File: src/rtl/pc_unit_pkg.sv
`default_nettype none
// ============================================================================
// Module   : pc_unit_pkg
// Purpose  : Shared fetch-stage definitions. Holds the default address width,
//            reset vector and sequential increment, plus the next-PC select
//            encoding used by pc_unit.
// Revision : 1.0 - initial release
// ============================================================================
package pc_unit_pkg;

    localparam int              c_XLEN      = 32;
    localparam logic [31:0]     c_RESET_VEC = 32'h0000_0000;
    localparam int              c_INC       = 4;

    // Next-PC source. HOLD is only taken while the fetch stage is stalled.
    typedef enum logic [1:0] {
        SEQ    = 2'd0,
        BRANCH = 2'd1,
        RET    = 2'd2,
        HOLD   = 2'd3
    } pc_sel_e;

endpackage : pc_unit_pkg
`default_nettype wire

File: src/rtl/pc_unit_ras.sv
`default_nettype none
// ============================================================================
// Module   : ras_stack
// Purpose  : Circular return-address stack with an occupancy count. A push
//            onto a full stack overwrites the oldest entry; a pop from an
//            empty stack leaves the stack untouched. Both cases raise a
//            one-cycle registered flag.
// Ports    : clk, rst        - clock, asynchronous active-high reset
//            push, pop       - operation strobes (push wins if both set)
//            push_data       - address written on push
//            top_data        - entry at the top pointer
//            count           - number of valid entries (0..RAS_DEPTH)
//            overflow        - pulse: push while full
//            underflow       - pulse: pop while empty
// Revision : 1.0 - initial release
// ============================================================================
module ras_stack #(
    parameter int XLEN      = 32,
    parameter int RAS_DEPTH = 4
) (
    input  logic                         clk,
    input  logic                         rst,
    input  logic                         push,
    input  logic                         pop,
    input  logic [XLEN-1:0]              push_data,
    output logic [XLEN-1:0]              top_data,
    output logic [$clog2(RAS_DEPTH):0]   count,
    output logic                         overflow,
    output logic                         underflow
);

    localparam int                 c_PTR_W   = $clog2(RAS_DEPTH);
    localparam logic [c_PTR_W:0]   c_CNT_ONE = 1;
    localparam logic [c_PTR_W:0]   c_CNT_MAX = RAS_DEPTH;
    localparam logic [c_PTR_W-1:0] c_PTR_ONE = 1;

    logic [XLEN-1:0]    r_mem [RAS_DEPTH];
    logic [c_PTR_W-1:0] r_top;
    logic [c_PTR_W:0]   r_count;
    logic               r_overflow;
    logic               r_underflow;

    logic [c_PTR_W-1:0] w_top_inc;
    logic               w_full;
    logic               w_empty;

    // Depth is a power of two, so the pointer wraps for free.
    assign w_top_inc = r_top + c_PTR_ONE;
    assign w_full    = (r_count == c_CNT_MAX);
    assign w_empty   = (r_count == '0);

    always_ff @(posedge clk or posedge rst) begin
        if (rst) begin
            r_top       <= '0;
            r_count     <= '0;
            r_overflow  <= 1'b0;
            r_underflow <= 1'b0;
        end else begin
            r_overflow  <= 1'b0;
            r_underflow <= 1'b0;
            if (push) begin
                r_top <= w_top_inc;
                if (w_full) begin
                    // Oldest entry sits at top+1 when full; it is overwritten.
                    r_overflow <= 1'b1;
                end else begin
                    r_count <= r_count + c_CNT_ONE;
                end
            end else if (pop) begin
                if (w_empty) begin
                    r_underflow <= 1'b1;
                end else begin
                    r_top   <= r_top - c_PTR_ONE;
                    r_count <= r_count - c_CNT_ONE;
                end
            end
        end
    end

    // Storage carries no reset; its contents are meaningless until pushed.
    always_ff @(posedge clk) begin
        if (push && !rst) begin
            r_mem[w_top_inc] <= push_data;
        end
    end

    assign top_data  = r_mem[r_top];
    assign count     = r_count;
    assign overflow  = r_overflow;
    assign underflow = r_underflow;

endmodule : ras_stack
`default_nettype wire

File: src/rtl/pc_unit.sv
`default_nettype none
// ============================================================================
// Module   : pc_unit
// Purpose  : Fetch-stage program counter with stall hold, branch/jump
//            redirect, call/return via a return-address stack, and target
//            alignment checking. All outputs are registered.
// Ports    : clk, rst        - clock, asynchronous active-high reset
//            stall           - hold PC and RAS, drop requests
//            br_valid        - redirect to br_target (highest priority)
//            br_target       - redirect address
//            br_call         - with br_valid: push pc+INC
//            ret_valid       - pop RAS and jump to popped address
//            pc              - current fetch address
//            ras_count       - valid RAS entries
//            misalign        - pulse: last branch target had low bits set
//            ras_underflow   - pulse: return with empty RAS
//            ras_overflow    - pulse: call with full RAS
// Revision : 1.0 - initial release
// ============================================================================
module pc_unit
    import pc_unit_pkg::*;
#(
    parameter int              XLEN      = c_XLEN,
    parameter logic [XLEN-1:0] RESET_VEC = XLEN'(c_RESET_VEC),
    parameter int              INC       = c_INC,
    parameter int              RAS_DEPTH = 4
) (
    input  logic                         clk,
    input  logic                         rst,
    input  logic                         stall,
    input  logic                         br_valid,
    input  logic [XLEN-1:0]              br_target,
    input  logic                         br_call,
    input  logic                         ret_valid,
    output logic [XLEN-1:0]              pc,
    output logic [$clog2(RAS_DEPTH):0]   ras_count,
    output logic                         misalign,
    output logic                         ras_underflow,
    output logic                         ras_overflow
);

    localparam logic [XLEN-1:0] c_INC_V    = XLEN'(INC);
    localparam logic [XLEN-1:0] c_LOW_MASK = XLEN'(INC - 1);

    logic [XLEN-1:0]            r_pc;
    logic                       r_misalign;

    pc_sel_e                    w_sel;
    logic [XLEN-1:0]            w_pc_inc;
    logic [XLEN-1:0]            w_pc_next;
    logic                       w_push;
    logic                       w_pop;
    logic [XLEN-1:0]            w_ras_top;
    logic [$clog2(RAS_DEPTH):0] w_ras_count;

    assign w_pc_inc = r_pc + c_INC_V;

    // A return coinciding with a branch is discarded, so pop is only
    // requested when no branch is present.
    assign w_push = !stall && br_valid && br_call;
    assign w_pop  = !stall && !br_valid && ret_valid;

    always_comb begin
        w_sel = SEQ;
        if (stall) begin
            w_sel = HOLD;
        end else if (br_valid) begin
            w_sel = BRANCH;
        end else if (ret_valid && (w_ras_count != '0)) begin
            w_sel = RET;
        end
    end

    always_comb begin
        w_pc_next = w_pc_inc;
        case (w_sel)
            BRANCH:  w_pc_next = br_target & ~c_LOW_MASK;
            RET:     w_pc_next = w_ras_top;
            HOLD:    w_pc_next = r_pc;
            default: w_pc_next = w_pc_inc;
        endcase
    end

    always_ff @(posedge clk or posedge rst) begin
        if (rst) begin
            r_pc       <= RESET_VEC;
            r_misalign <= 1'b0;
        end else begin
            r_pc       <= w_pc_next;
            r_misalign <= (w_sel == BRANCH) && (|(br_target & c_LOW_MASK));
        end
    end

    ras_stack #(
        .XLEN      (XLEN),
        .RAS_DEPTH (RAS_DEPTH)
    ) u_ras (
        .clk       (clk),
        .rst       (rst),
        .push      (w_push),
        .pop       (w_pop),
        .push_data (w_pc_inc),
        .top_data  (w_ras_top),
        .count     (w_ras_count),
        .overflow  (ras_overflow),
        .underflow (ras_underflow)
    );

    assign pc        = r_pc;
    assign ras_count = w_ras_count;
    assign misalign  = r_misalign;

endmodule : pc_unit
`default_nettype wire

File: config.mk
export PLATFORM = ihp-sg13g2
export DESIGN_NAME = pc_unit
export DESIGN_NICKNAME = d
export VERILOG_FILES = /design/src/rtl/pc_unit_pkg.sv /design/src/rtl/pc_unit_ras.sv /design/src/rtl/pc_unit.sv
export SDC_FILE = /design/constraint.sdc
export NUM_CORES = 1
export LEC_CHECK = 0
export ABC_AREA = 1
export BUFFER_PORTS_ARGS = -buffer_cell sg13g2_buf_2
export CORE_MARGIN = 25
export CORE_UTILIZATION = 53
export CTS_BUF_LIST = sg13g2_buf_16
export DETAILED_ROUTE_END_ITERATION = 8
export GPL_TIMING_DRIVEN = 0
export PLACE_DENSITY = 0.78
export SYNTH_ARGS = -nofsm -noshare
export SYNTH_HDL_FRONTEND = slang
export SYNTH_SLANG_ARGS = --single-unit
File: constraint.sdc
create_clock -name clk -period 2 [get_ports clk]
set_input_delay 0.5 -clock clk [delete_from_list [all_inputs] [get_ports clk]]
set_output_delay 0.5 -clock clk [all_outputs]
set_load 0.005 [all_outputs]
# Word-level counts from Yosys, hierarchy flattened
# Memory sizes are Yosys's and may differ from the RTL's.
# Index checks and enable logic that the tools add are counted.
# word_totals
reg_bits,40
ram_bits,128
out_inout_bits,38
wordCells,52
mem_count,1
# op_classes
addsub,5
n_eq_ne,6
mux,18
reduce_logical,16
# memory_table
memory,depth,word_bits,rd,rd_ports_with_merged_regs,write_ports,line_no,text
u_ras.r_mem,4,32,1,0,1,pc_unit_ras.sv:37,logic [XLEN-1:0] r_mem [RAS_DEPTH];
# op_table
op,n
32-bit one-hot mux with 3 select lines,1
32-bit by 3-bit adder with 32-bit output (second input constant),1
2-bit 2-to-1 mux,6
3-bit 2-to-1 mux,4
1-bit logical AND,7
1-bit 2-to-1 mux,7
2-bit equality test (second input constant),2
3-bit by 1-bit adder with 3-bit output (second input constant),1
3-bit equality test (second input constant),1
1-bit zero test,3
3-bit zero test,1
3-bit AND reduction,1
3-bit nonzero test,1
3-bit by 1-bit subtractor with 3-bit output (second input constant),1
2-bit by 1-bit adder with 2-bit output (second input constant),1
2-bit by 1-bit equality test with 1-bit output (second input constant),1
2-bit by 1-bit != test with 1-bit output (second input constant),1
2-bit != test (second input constant),1
2-bit AND reduction,1
2-bit nonzero test,1
2-bit OR reduction,1
2-bit by 1-bit subtractor with 2-bit output (second input constant),1

# Longest topological paths before layout
# Gate-level depths: netlist of run 1.
# logic_depth
depth_word,7
ltp_mapped,17
mapped_depth_nobuf,15

# Cells and area by module
# Synthesis of run 1 repeated with hierarchy kept, for this count alone.
# hier_totals
cells_unflattened,947
hier_area_um2,15578.9
# by_module_without_submodules
module,n_inst,cells_per_inst,area_per_inst_um2,seq_area_each_um2
ras_stack,1,684,11773.6,6613.5
pc_unit,1,263,3805.3,1616.6

# Worst setup path after synthesis of run 1
# Ideal clock, no wire load.
# synth_timing
path_type,register to register
start,reg r_pc[2] (netlist: pc[2])
end,reg r_pc[31] (netlist: pc[31])
setup_time_ps,122
t_arrival_ps,2102
required_ps,1878
setup_slack_ps,-224
path_stages_with_launch,17
n_path_buf,2
cell_sequence,dfrbpq_1 -> buf_8 -> nand2_2 -> nor3_2 -> nand4_1 -> nor3_2 -> nand4_1 -> nor3_2 -> nand4_1 -> nor3_2 -> nand4_1 -> buf_4 -> nor3_2 -> nand3_1 -> nand2_2 -> nand2_1 -> a21oi_2
# synth_between
elab_chain_len,2
# synth_lines
item,line_no,text
from (decl),pc_unit.sv:45,logic [XLEN-1:0] r_pc;
from (signal assigned),pc_unit.sv:89,r_pc <= w_pc_next;
32-bit by 3-bit adder with 32-bit output,pc_unit.sv:56,assign w_pc_inc = r_pc + c_INC_V;
32-bit one-hot mux with 3 select lines,pc_unit.sv:76,case (w_sel)
# No other way between the ends.
# A chain may end at the register's enable or synchronous reset.

# Worst setup path after layout of run 1
# layout_timing
start,reg r_pc[4] (netlist: pc[4])
end,mem u_ras.r_mem[3][18]
# layout_between
elab_chain_len,1
# layout_lines
item,line_no
32-bit by 3-bit adder with 32-bit output,pc_unit.sv:56
to (decl),pc_unit_ras.sv:37
# No other way between the ends.

==> results of run 1 <==
[cell usage in the layout (no fill, tap or decap), types with 26 or more instances in the layout]
master    Yosys  routed
a21oi_1     113      70
a21oi_2       5      48
a221oi_1     26      26
a22oi_1      75      75
buf_1        52     150
buf_16        0      50
buf_2         1     111
dfrbpq_1    168     165
inv_1        75      66
nand2_1     107      76
nand2_2       6      37
nor2_1      137     133
o21ai_1      35      35
tiehi         1     128
[logic make-up after synthesis]
| family | count (synthesis) |
|---|---|
| other | 1 |
| AND/OR/NAND/NOR | 319 |
| flip-flops | 168 |
| AO/OA/AOI/OAI | 256 |
| buffers and inverters | 133 |
| XOR/XNOR | 8 |
[power by group]
group	internal (uW)	total (uW)	switching, uW
sequential	6410	6940	531
clock	3560	4900	1340
combinational	1120	2950	1830
[flip-flops by register name (all words and copies together) (netlist names)]
| register | count |
|---|---|
| u_ras.overflow | 1 |
| u_ras.count | 3 |
| misalign | 1 |
| pc | 32 |
| u_ras.r_mem | 128 |
| u_ras.underflow | 1 |
| u_ras.r_top | 2 |
[metrics by stage]
stage	std cells	utilization [%]	TNS (ns)
after floorplan	1012	-	-4.065
after global placement	1085	59.88	-72.43
after detailed placement	1146	61.54	-101.54
after CTS	1261	72.38	-19.48
after global routing	1290	74.92	-40.74
final	1290	74.92	-24.28
[area by class of cell]
type                       instances  area (um^2)  share of cell area [%]
inverter                          77        482.6                   2.414
multi-input combinational        583         5655                   28.29
clock inverter                     8        43.55                  0.2178
clock buffer                      49         2223                   11.12
tie                              128        929.0                   4.647
timing repair buffer             222         2007                   10.04
buffer                            55        415.5                   2.078
sequential                       168         8236                   41.20
[path summary, 6_finish.rpt]
path | startpoint | endpoint | slack [ns]
min reg2reg | u_ras.r_mem[1][3] | u_ras.r_mem[1][3] | 0.29
min | u_ras.r_mem[1][3] | u_ras.r_mem[1][3] | 0.29
max in group asynchronous | rst | pc[20] | 0.59
min in group asynchronous | rst | pc[9] | 0.69
max reg2reg | pc[4] | u_ras.r_mem[3][18] | -0.40
max | pc[4] | u_ras.r_mem[3][18] | -0.40
[critical path: cells and delay by family, from the launching register on]
kind | cells | cell delay, ns
and+or+nand+nor | 9 | 0.92
buffers and inverters | 14 | 1.08
DFF | 1 | 0.19
AOI/OAI and AO/OA | 1 | 0.08
[timing repair]
action / 4_1_cts / 5_1_grt
gates resized for setup: 63 / 100
pin swaps: 19 / 38
endpoints found under the setup margin: 144 / 133
setup buffers: 99 / 153
gates cloned: 0 / 0
[layer usage]
layer,GRT usage (%),vias to the layer above
Metal5,0,-
Metal4,0.9712,16
Metal3,16.20,570
Metal2,28.49,3842
Metal1,-,3845
==> metrics.txt, run 1 <==
status=finished, violations left; failing checks=max-fanout violations, negative setup slack; most instantiated cells after synthesis=dfrbpq_1 (168), nor2_1 (137), a21oi_1 (113); core area=26680 um^2; final instance area=around 20000 um^2; DP Area=~16000 um^2; GRT Util Overall=11.06%; most common cell in the netlist=dfrbpq_1; diode count=0; cell row count=43; Crit Path Class=register to register; DR pass1 iterations=5; hold bufs inserted after CTS=0; pre-CTS setup slack=-0.9851 ns; Syn Inst Count=just under 900; vias in the first global route=7753; chip height=around 210 um; Metal3 WL=16.04 mm; drt via density=6.413; Worst Skew=around 0.0085 ns; fillcell total=~1100; Slew Limit Fails=0; top routing layer in use=Metal5; P per Cell Area=739.8 nW/um^2; Hold Path Class=register to register; H-tree depth=5; CP cell instances=inv_2 > nor3_2 > nand4_1 > buf_4 > nor3_2 > nand4_1 > buf_2 > nor3_2 > buf_1 > buf_1 > buf_1 > buf_1 > buf_1 > buf_1 > buf_1 > buf_1 > buf_1 > buf_2 > inv_4 > nor2_2 > nand2_2 > nand2_2 > nand2_2 > a21oi_2; largest net degree at the start of global routing=17; Cells on Worst Hold Path=2; # DRC=0; CTS tree=done; Placer Congestion=0.5286; first-pass GRT wire length=57.14 mm; register area share after synthesis=57.25%; minimum clock period=2.399 ns; Metal4 WL=4.030 mm; Max-slew headroom=87.55%; Port Buffers=73; Synth Register Bits=168; Initial Util=53.89%; initial antenna violation count=0; largest fanout on the critical path=4; required time worst endpoint=2.16 ns; Critical Path Source Type=register; grt total ovfl=0; worst reg2reg path depth=24; Setup WS post-layout=-0.3986 ns; proportion of synthesized area in mux cells=0%; Area Growth Syn to Fin=39.03%; synth unique cells=30; final WL=39.88 mm; Critical-path top delay cell=dfrbpq_2; Max stage delay on crit path=0.19 ns; layout cell share with drive strength beyond 1=a little under a quarter; overall power=14790 uW; CTS clk-pin slew, worst paths=around 0.020 ns; Worst IR Drop VDD=6989 uV; # IOs=between 70 and 80; Critical Path AT=around 2.6 ns; Vias=about 8300; Final Net Count=roughly 1300; Simple-Gate Fraction of Synth Area=17.57%; dominant synthesized flop cell=dfrbpq_1; Lkg Pwr=a little under 0.6 uW; final hold vios=0; max frequency=0.4169 GHz; Root Buffer=buf_16; final setup violation count=between 90 and 100; initial DRC count=738; Clock Path Buffers=3; crit end category=register; Post-Syn Area=roughly 14000 um^2; n_taps=0; Antenna Violating Nets Remaining=0; final period utilization=119.9%; Avg Cell Area, Syn=16.25 um^2; die area=approximately 46000 um^2; worst-skew pair later-pin latency=0.29 ns; wire per inst=between 30 and 40 um; Worst Hold Slack=0.2892 ns; largest area contributor in the netlist=dfrbpq_1; post-synthesis compound-gate area fraction=roughly 18%; Synth warnings=1; dpl hpwl=26.49 mm; TritonCTS Buffers=49; XOR/XNOR share of the synthesized area=0.8077%; Worst-Margin Slew=roughly 0.31 ns; largest family of logic cells by synthesized area=compound AO/OA/AOI/OAI gates; RSZ-0062 raised after global routing=yes; Die W=~210 um; max-fanout violation count=1; area share of the largest cell type after synthesis=57.25%; MaxCap Viol Count=0; CTS sink cnt=about 170; Synth area leaders=dfrbpq_1 (57%), a21oi_1 (7.1%), nor2_1 (6.9%); Metal2 WL=19.73 mm; Crit path top cell by count=buf_1
No activity file was read; power rests on OpenSTA's default activity.
==> run 2: changes to the inputs <==
--- a/config.mk
+++ b/config.mk
@@ -8,11 +8,10 @@
 export ABC_AREA = 1
 export BUFFER_PORTS_ARGS = -buffer_cell sg13g2_buf_2
 export CORE_MARGIN = 25
-export CORE_UTILIZATION = 53
+export CORE_UTILIZATION = 40
 export CTS_BUF_LIST = sg13g2_buf_16
 export DETAILED_ROUTE_END_ITERATION = 8
 export GPL_TIMING_DRIVEN = 0
-export PLACE_DENSITY = 0.78
 export SYNTH_ARGS = -nofsm -noshare
 export SYNTH_HDL_FRONTEND = slang
 export SYNTH_SLANG_ARGS = --single-unit
==> metrics.txt, run 2 (synthesis results as in run 1) <==
Placer Congestion=0.5121; dpl hpwl=27.70 mm; CTS clk-pin slew, worst paths=0.02 ns; Clock Path Buffers=3; Worst IR Drop VDD=about 15000 uV; largest net degree at the start of global routing=17; CTS sink cnt=168; n_taps=0; max-fanout violation count=1; final instance area=approximately 20000 um^2; CTS tree=done; delay-heaviest family, CP=simple AND/OR/NAND/NOR gates; Final Net Count=1288; status=finished, violations left; final setup violation count=56; Die W=239.6 um; required time worst endpoint=around 2.2 ns; worst-skew pair later-pin latency=0.29 ns; Metal2 WL=18.66 mm; P per Cell Area=roughly 740 nW/um^2; core area=35030 um^2; hold bufs inserted after CTS=0; failing checks=max-fanout violations, negative setup slack; Max stage delay on crit path=0.19 ns; Area Growth Syn to Fin=36.11%; final hold vios=0; most frequent cells in the layout=dfrbpq_1 (164), nor2_1 (134), tiehi (128); initial DRC count=roughly 420; worst reg2reg path depth=19; DR pass1 iterations=4; minimum clock period=2.319 ns; Hold Path Class=register to register; commonest non-fill, non-tap cell in the layout=dfrbpq_1; Root Buffer=buf_16; Critical Path AT=2.47 ns; cell row count=a little under 50; reg-to-reg slack, setup=-0.32 ns; largest fanout on the critical path=4; DP Area=about 16000 um^2; overall power=14540 uW; RSZ-0062 raised after global routing=yes; Critical Path Source Type=register; chip height=between 200 and 250 um; Worst-Margin Slew=~0.28 ns; layout cell share with drive strength beyond 1=21.58%; # IOs=76; Crit Path Class=register to register; H-tree depth=5; setup TNS=-11.87 ns; WHS Endpoint=u_ras.count[2]; GRT Util Overall=8.448%; max reg flops=between 100 and 150; # DRC=0; fillcell total=roughly 1900; Worst Hold Slack=0.2856 ns; die area=57410 um^2; Port Buffers=73; Antenna Violating Nets Remaining=0; Initial Util=41.05%; vias in the first global route=7657; R2R Path Start=pc[3]; MaxCap Viol Count=0; diode count=0; CP cell instances=nand2_2 > nor3_2 > nand4_1 > buf_2 > nor3_2 > nand4_1 > buf_2 > nor3_2 > nand4_1 > buf_4 > nor3_2 > nand4_1 > buf_4 > buf_1 > buf_8 > nand2b_2 > a21oi_2 > nand2_1 > a22oi_1; Max-slew headroom=a little under 90%; Metal4 WL=1.775 mm; TritonCTS Buffers=49; Slew Limit Fails=0; CP bufs+invs=6; wire per inst=29.72 um; crit end category=register; end of the worst register-to-register path=pc[27]; initial antenna violation count=0; Worst Skew=0.008047 ns; final WL=37.32 mm; Most flops, register=u_ras.r_mem; max frequency=0.4312 GHz; first-pass GRT wire length=55.29 mm; Critical-path top delay cell=dfrbpq_2; Setup WS post-layout=-0.3190 ns; Min-Delay Startpoint=u_ras.count[2]; final period utilization=116.0%; Vias=about 7500; drt via density=between 6 and 7; grt total ovfl=0; Lkg Pwr=1.106 uW; Metal3 WL=16.81 mm; Cells on Worst Hold Path=1
## run 2: cell count changes in the layout (fill, tap and decap cells not counted), sizes merged
cell,before,now
buf,326,292
## run 2: how the worst max path moves through the flow
stage	start	to	slack [ns]	cells past startpoint
after floorplan	pc[2]	pc[31]	-0.21	16
after global placement	pc[2]	pc[31]	-1.01	17
after detailed placement	pc[2]	pc[31]	-1.01	17
after CTS	pc[2]	u_ras.r_mem[1][31]	-0.40	18
after global routing	pc[3]	pc[27]	-0.52	19
final	pc[3]	pc[27]	-0.32	19
## run 2: worst reg2reg max path, delay by kind of cell, from the launching register on
| kind | cells | stage delay, ns |
|---|---|---|
| buffers and inverters | 6 | 0.63 |
| AO/OA/AOI/OAI | 2 | 0.18 |
| AND/OR/NAND/NOR | 11 | 1.19 |
| flip-flops | 1 | 0.19 |
## run 2: metal layers
layer | GRT usage [%] | part of all wire, % | up-vias
Metal5 | 0 | 0.19 | -
Metal1 | - | - | 3782
Metal2 | 19.88 | 50 | 3505
Metal4 | 0.4434 | 4.8 | 9
Metal3 | 14.09 | 45 | 252
## run 2: cell type report
class / instances / area, um^2 / area share [%]
plain buffers: 55 / 415.5 / 2.123
clock buffers: 49 / 2223 / 11.36
multi-input cells: 583 / 5577 / 28.50
flip-flops and latches: 168 / 8237 / 42.09
clock inverters: 8 / 43.55 / 0.2225
repair buffers: 188 / 1675 / 8.557
tie cells: 128 / 929.0 / 4.746
inverters: 77 / 471.7 / 2.410
## run 2: through the flow
step                      std cells  utilization [%]  setup WS (ns)
after floorplan                1012                -        -0.2068
after global placement         1085            45.61         -1.012
after detailed placement       1146            46.88         -1.014
after CTS                      1250            54.85        -0.4032
after global routing           1256            55.87        -0.5179
final                          1256            55.87        -0.3190
## run 2: repair_timing
item	CTS	global route
endpoints found under the setup margin	144	133
setup buffers	78	26
resized for setup	57	74
pin swaps	18	28
## run 2: power breakdown
group / switching [uW] / internal (uW) / total (uW)
clock: 1330 / 3560 / 4890
combinational: 1690 / 1060 / 2750
sequential: 497 / 6410 / 6900
total: 3520 / 11000 / 14500
